$ cat src/rtl/huff_enc_ctrl.sv
// huff_enc_ctrl: codebook loader and symbol-stream sequencer for the parallel Huffman encoder
module huff_enc_ctrl #(
    parameter int SYMBOL_WIDTH      = 4,
    parameter int ENC_MAX_WIDTH     = 4,
    parameter int ENC_MAX_LEN_WIDTH = 2,
    parameter int NUM_SYMBOLS       = 16,
    parameter int PARALLELIZATION   = 4,
    parameter int ENC_LATENCY       = 2
) (
    input  logic                                    clk,
    input  logic                                    rst_n,
    input  logic                                    start_config,
    input  logic                                    cb_valid,
    output logic                                    cb_ready,
    input  logic [ENC_MAX_WIDTH-1:0]                cb_enc,
    input  logic [ENC_MAX_LEN_WIDTH-1:0]            cb_len,
    input  logic                                    sym_valid,
    output logic                                    sym_ready,
    input  logic [SYMBOL_WIDTH*PARALLELIZATION-1:0] sym_data,
    output logic                                    config_en,
    output logic [NUM_SYMBOLS-1:0]                  config_select,
    output logic [ENC_MAX_WIDTH-1:0]                config_enc,
    output logic [ENC_MAX_LEN_WIDTH-1:0]            config_enc_len,
    output logic [SYMBOL_WIDTH*PARALLELIZATION-1:0] enc_symbols,
    output logic                                    enc_valid,
    output logic                                    cfg_loaded,
    output logic                                    busy
);
    localparam int IW = $clog2(NUM_SYMBOLS);
    typedef enum logic [1:0] {IDLE, LOAD, RUN, DRAIN} state_t;
    state_t               state;
    logic [IW-1:0]        idx;
    logic [ENC_LATENCY:0] pipe;
    logic                 cb_hs, sym_hs;
    assign cb_ready  = state == LOAD;
    assign sym_ready = state == RUN && !start_config && !config_en;
    assign cb_hs     = cb_valid && cb_ready;
    assign sym_hs    = sym_valid && sym_ready;
    assign enc_valid = pipe[ENC_LATENCY];
    assign busy      = state != IDLE;
    always_ff @(posedge clk) begin
        if (!rst_n) begin
            state          <= IDLE;
            idx            <= '0;
            pipe           <= '0;
            config_en      <= 1'b0;
            config_select  <= '0;
            config_enc     <= '0;
            config_enc_len <= '0;
            enc_symbols    <= '0;
            cfg_loaded     <= 1'b0;
        end else begin
            config_en     <= cb_hs;
            config_select <= cb_hs ? NUM_SYMBOLS'(1) << idx : '0;
            pipe          <= {pipe[ENC_LATENCY-1:0], sym_hs};
            if (cb_hs) begin
                config_enc     <= cb_enc;
                config_enc_len <= cb_len;
            end
            if (sym_hs)
                enc_symbols <= sym_data;
            case (state)
                IDLE: if (start_config) begin
                    state      <= LOAD;
                    idx        <= '0;
                    cfg_loaded <= 1'b0;
                end
                LOAD: if (cb_hs) begin
                    if (idx == IW'(NUM_SYMBOLS - 1)) begin
                        state      <= RUN;
                        cfg_loaded <= 1'b1;
                    end else
                        idx <= idx + 1'b1;
                end
                RUN: if (start_config)
                    state <= DRAIN;
                // reload only once every accepted word has produced its enc_valid
                DRAIN: if (pipe == '0) begin
                    state      <= LOAD;
                    idx        <= '0;
                    cfg_loaded <= 1'b0;
                end
                default: state <= IDLE;
            endcase
        end
    end
endmodule
$ cat config.mk
export PLATFORM = asap7
export DESIGN_NAME = huff_enc_ctrl
export DESIGN_NICKNAME = d
export VERILOG_FILES = /design/src/rtl/huff_enc_ctrl.sv
export SDC_FILE = /design/constraint.sdc
export NUM_CORES = 1
export LEC_CHECK = 0
export BUFFER_PORTS_ARGS = -buffer_cell BUFx2_ASAP7_75t_R
export CAP_MARGIN = 15
export CORE_ASPECT_RATIO = 1.4
export CORE_MARGIN = 1
export CORE_UTILIZATION = 55
export CORNER = BC
export DETAILED_ROUTE_END_ITERATION = 16
export GPL_ROUTABILITY_DRIVEN = 1
export PLACE_DENSITY_LB_ADDON = 0.05
export SLEW_MARGIN = 20
export SYNTH_ARGS = -nofsm -noshare
export SYNTH_HDL_FRONTEND = slang
export SYNTH_SLANG_ARGS = --single-unit
$ cat constraint.sdc
# times in ps, capacitances in fF
create_clock -name clk -period 259 [get_ports clk]
set_input_delay 51.8 -clock clk [delete_from_list [all_inputs] [get_ports clk]]
set_output_delay 51.8 -clock clk [all_outputs]
set_load 3 [all_outputs]
# Yosys cells after proc, flatten, opt, wreduce, memory -nomap -nowiden
# Cells that the tools add are included.
[totals]
regBits = 49
inputBits = 27
output_inout_bits = 44
[op_classes]
add_sub_neg = 1
n_eq_ne = 10
shifts = 1
n_mux = 16
reduce_logical = 14
[ops]
columns = ["operator", "n"]
rows = [
  ["$mux W4", 4],
  ["$shl A1 B4 Y16 const A", 1],
  ["$reduce_and A5 Y1", 3],
  ["$pmux W4 S3", 1],
  ["$mux W2", 5],
  ["$ne A2 B2 Y1 const B", 4],
  ["$pmux W2 S4", 1],
  ["$add A4 B1 Y4 const B", 1],
  ["$eq A2 B2 Y1 const B", 2],
  ["$eq A4 B4 Y1 const B", 1],
  ["$logic_and A1 B1 Y1", 4],
  ["$mux W1", 4],
  ["$ne A2 B1 Y1 const B", 2],
  ["$logic_not A3 Y1", 1],
  ["$pmux W1 S3", 1],
  ["$reduce_bool A3 Y1", 1],
  ["$eq A2 B1 Y1 const B", 1],
  ["$logic_not A1 Y1", 2],
  ["$logic_not A2 Y1", 1],
  ["$reduce_and A2 Y1", 1],
  ["$reduce_bool A2 Y1", 1],
]

# Longest topological paths before layout
[logic_depth]
depth_word = 4
mapped_depth = 6
ltp_nobuf = 4

# Worst setup path after synthesis
# OpenSTA, ideal clock, no wires.
[synth_path]
kind = "reg2reg"
from = "reg state[0]"
to = "reg enc_symbols[12]"
setup_time_ps = 15.2
t_arrival_ps = 151.1
path_slack_ps = 92.7
path_stages_with_launch = 7
cell_sequence = "DFFHQNx1 INVx3 OR5x1 BUFx6f BUFx6f NAND2x1 OA211x2"
[synth_via]
elab_chain_cells = 4
[synth_lines]
columns = ["item", "line_no", "rtl"]
rows = [
  ["start: declaration", "31", "state_t state;"],
  ["start signal: assignment", "43", "state <= IDLE;"],
  ["start signal: assignment", "64", "state <= LOAD;"],
  ["start signal: assignment", "70", "state <= RUN;"],
  ["$eq A2 B2 Y1", "36", "assign sym_ready = state == RUN && !start_config && !config_en;"],
  ["$logic_and A1 B1 Y1 (2 in series)", "36", ""],
  ["$logic_and A1 B1 Y1", "38", "assign sym_hs = sym_valid && sym_ready;"],
  ["end signal: assignment", "61", "enc_symbols <= sym_data;"],
  ["end: declaration", "24", "output logic [SYMBOL_WIDTH*PARALLELIZATION-1:0] enc_symbols,"],
]
# No other way between the ends.
# A chain may end at the register's enable or synchronous reset.

# Worst setup path after layout
[layout_path]
from = "reg state[1]"
to = "out sym_ready"
[layout_via]
elab_chain_cells = 3
[layout_lines]
columns = ["item", "line_no", "rtl"]
rows = [
  ["$eq A2 B2 Y1", "36", ""],
  ["$logic_and A1 B1 Y1 (2 in series)", "36", ""],
  ["end: declaration", "18", "output logic sym_ready,"],
]
# No other way between the ends.

==> flow_metrics.tcl <==
set metrics [dict create \
    status "completed" \
    cp_slowest_cell "DFFHQNx1" \
    die_y_microns 10.51 \
    grt_pass1_wl_microns 784 \
    period_share_pct 83.82 \
    cts_setup_buffers 0 \
    fin_cells 342 \
    crit_path_start_kind "register" \
    min_delay_path_depth 2 \
    drt_iter0_markers 57 \
    firstDrtPassIters 3 \
    avgViaCountPerCell 5.404 \
    gp_congestion 0.5246 \
    grt_pass1_vias 1837 \
    endpoint_kind "primary output" \
    ys_seq_area_share_pct 50.26 \
    worstSetupPathDepth 3 \
    cts_sinks 49 \
    drv_slew 0 \
    hp-class "primary input to register" \
    finalNetCount 306 \
    path_delay_family "flip-flops" \
    timing.hold.ws_ps 27.69 \
    gr-total-overflow 0 \
    ios 71 \
    hold_buffers 0 \
    synth_seq_cells 49 \
    grt_setup_unrepaired "no" \
    cp_cell_sequence "INVx1 -> AND4x1 -> BUFx2" \
    cp_data_arrival_time_ps 165 \
    fmax_mhz 4606 \
    avgSynthCellArea_sq_um 0.1329 \
    grt_max_degree 33 \
    worstMarginPinSlew_ps 72.91 \
    hold_viol 0 \
    setup_violations 0 \
    synth.cell_area_sq_um 28.43 \
    numPortBuffers 70 \
    cp.buffers_inverters 2 \
    reg2reg_depth 4 \
    clock_skew_ps 3.833 \
    antenna_left 0 \
    slew_headroom_pct 77.21 \
    start_util_pct 56.16 \
    vias 1848 \
    clk_latency_ps 42 \
    num_antenna_cells 0 \
    die_width_microns 8.076 \
    cpPeakStageDelay_ps 64 \
    dp_cells 334 \
    design.core.area_sq_um 50.62 \
    power_leakage_nw 21.46 \
    power.density_mw_per_mm2 15700 \
    path_clk_slew_ps 32 \
    worstSetupPathType "register to primary output" \
    ys_types 25 \
    placementRows 31 \
    fin_setup_tns_ps 0 \
    cts_resized 0 \
    grt_usage_pct 7.109 \
    cp_max_fo 10 \
    wl_per_cell_microns 1.368 \
    area_delta_synth_final_pct 23.85 \
    layout_min_cycle_time_ps 217.1 \
    peakVddDrop_mv 3.949 \
    htreeDepth 2 \
    cts.path.max_buffers 2 \
    yosysWarnings 1 \
    required_ps 207 \
    wirelength_microns 468 \
    root_buffer "BUFx2" \
    dieArea_sq_um 84.85 \
    cap_violations 0 \
    synthCells 214 \
    hpwl_microns 358.6 \
    synth_fp_nets 241 \
    final_layout_size_suffix_gt1_share_pct 45.36 \
    drc 0 \
    cts_tree "done" \
    numCtsBuffers 5 \
]
## cell type report
type	instances	area, sq um
clock buffer	8	1.268
fill	304	15.41
inverter	51	2.260
multi-input combinational	100	10.31
sequential	49	14.29
tap	62	1.808
timing repair buffer	72	5.278
## synth_stat cells, drive strengths merged
master	count	area share, %
OAI21	1	0.41
AO21	3	0.92
OA21	4	1.4
AO31	1	0.82
AND3	5	1.5
OR5	1	0.41
OA211	24	9.8
OR2	5	1.5
AND4	9	3.2
INV	51	7.9
OR3	3	0.92
BUF	14	5.5
OAI22	1	0.51
AOI211	2	1.2
AND5	3	1.2
NOR2	5	1.5
DFFHQN	49	50
AND2	11	3.4
OR4	1	0.36
NAND2	20	6.2
OA31	1	0.77
## placed cells by master (no fill, tap or decap)
master    netlist  final
BUFx24          0      1
OA31x2          1      1
AND3x1          5      5
BUFx2           4     75
OAI21x1         1      1
OR3x1           3      3
INVx3           1      1
NAND2x1        20     20
NOR2x1          5      5
AND2x2         11     11
OR5x1           1      1
AO31x2          1      1
OA21x2          4      4
BUFx3           5      2
INVx1          50     50
DFFHQNx1       49     49
OA211x2        24     24
OAI22x1         1      1
OR4x1           1      1
AO21x1          3      3
AND4x1          9      9
OR2x2           5      5
BUFx12          0      2
AND5x1          3      3
AOI211x1        2      2
## metrics by stage
| step | total power [mW] | cell area [sq um] | setup slack (ps) | utilization [%] |
|---|---|---|---|---|
| after detailed placement | 0.3414 | 33.94 | 63.21 | 67.05 |
| after global routing | 0.5640 | 35.21 | 35.66 | 69.56 |
| after global placement | 0.3414 | 33.94 | 64.84 | 67.05 |
| after floorplan | 0.3274 | 28.43 | 92.75 | - |
| final | 0.5529 | 35.21 | 41.89 | 69.56 |
| after CTS | 0.5542 | 35.21 | 42.76 | 69.56 |
## registers in the layout (all words and copies together) (netlist names)
signal / count
cfg_loaded: 1
enc_symbols: 16
idx: 4
config_enc: 4
config_select: 16
config_en: 1
config_enc_len: 2
pipe: 3
state: 2
## report_power, final
part / internal [mW] / total [mW] / leakage [nW] / switching [mW]
Sequential: 0.288 / 0.291 / 8.06 / 0.00335
Combinational: 0.0192 / 0.0387 / 12.3 / 0.0196
Clock: 0.130 / 0.223 / 1.13 / 0.0924
Total: 0.438 / 0.553 / 21.5 / 0.115
## metal layers
layer | global-route usage (%) | wire, microns
M2 | 14.12 | 173
M3 | 13.83 | 221
M4 | 3.382 | 44
M5 | 3.707 | 29
M6 | 0 | 0
M7 | 0 | 0
## kinds of logic (layout without fill, tap and decap cells)
logic type | after synthesis | after routing | synth area share (%)
buf+inv | 65 | 131 | 13.49
simple gates | 63 | 63 | 20.31
flops | 49 | 49 | 50.26
compound gates | 37 | 37 | 15.95
## path summary, 6_finish.rpt
path | endpoint | slack [ps] | startpoint
setup / recovery | sym_ready | 42 | state[1]
hold reg to reg | cfg_loaded | 42 | cfg_loaded
hold / removal | enc_symbols[3] | 28 | sym_data[3]
setup reg to reg | enc_symbols[15] | 62 | state[1]
Note: power is estimated with default switching activity, not from simulation.
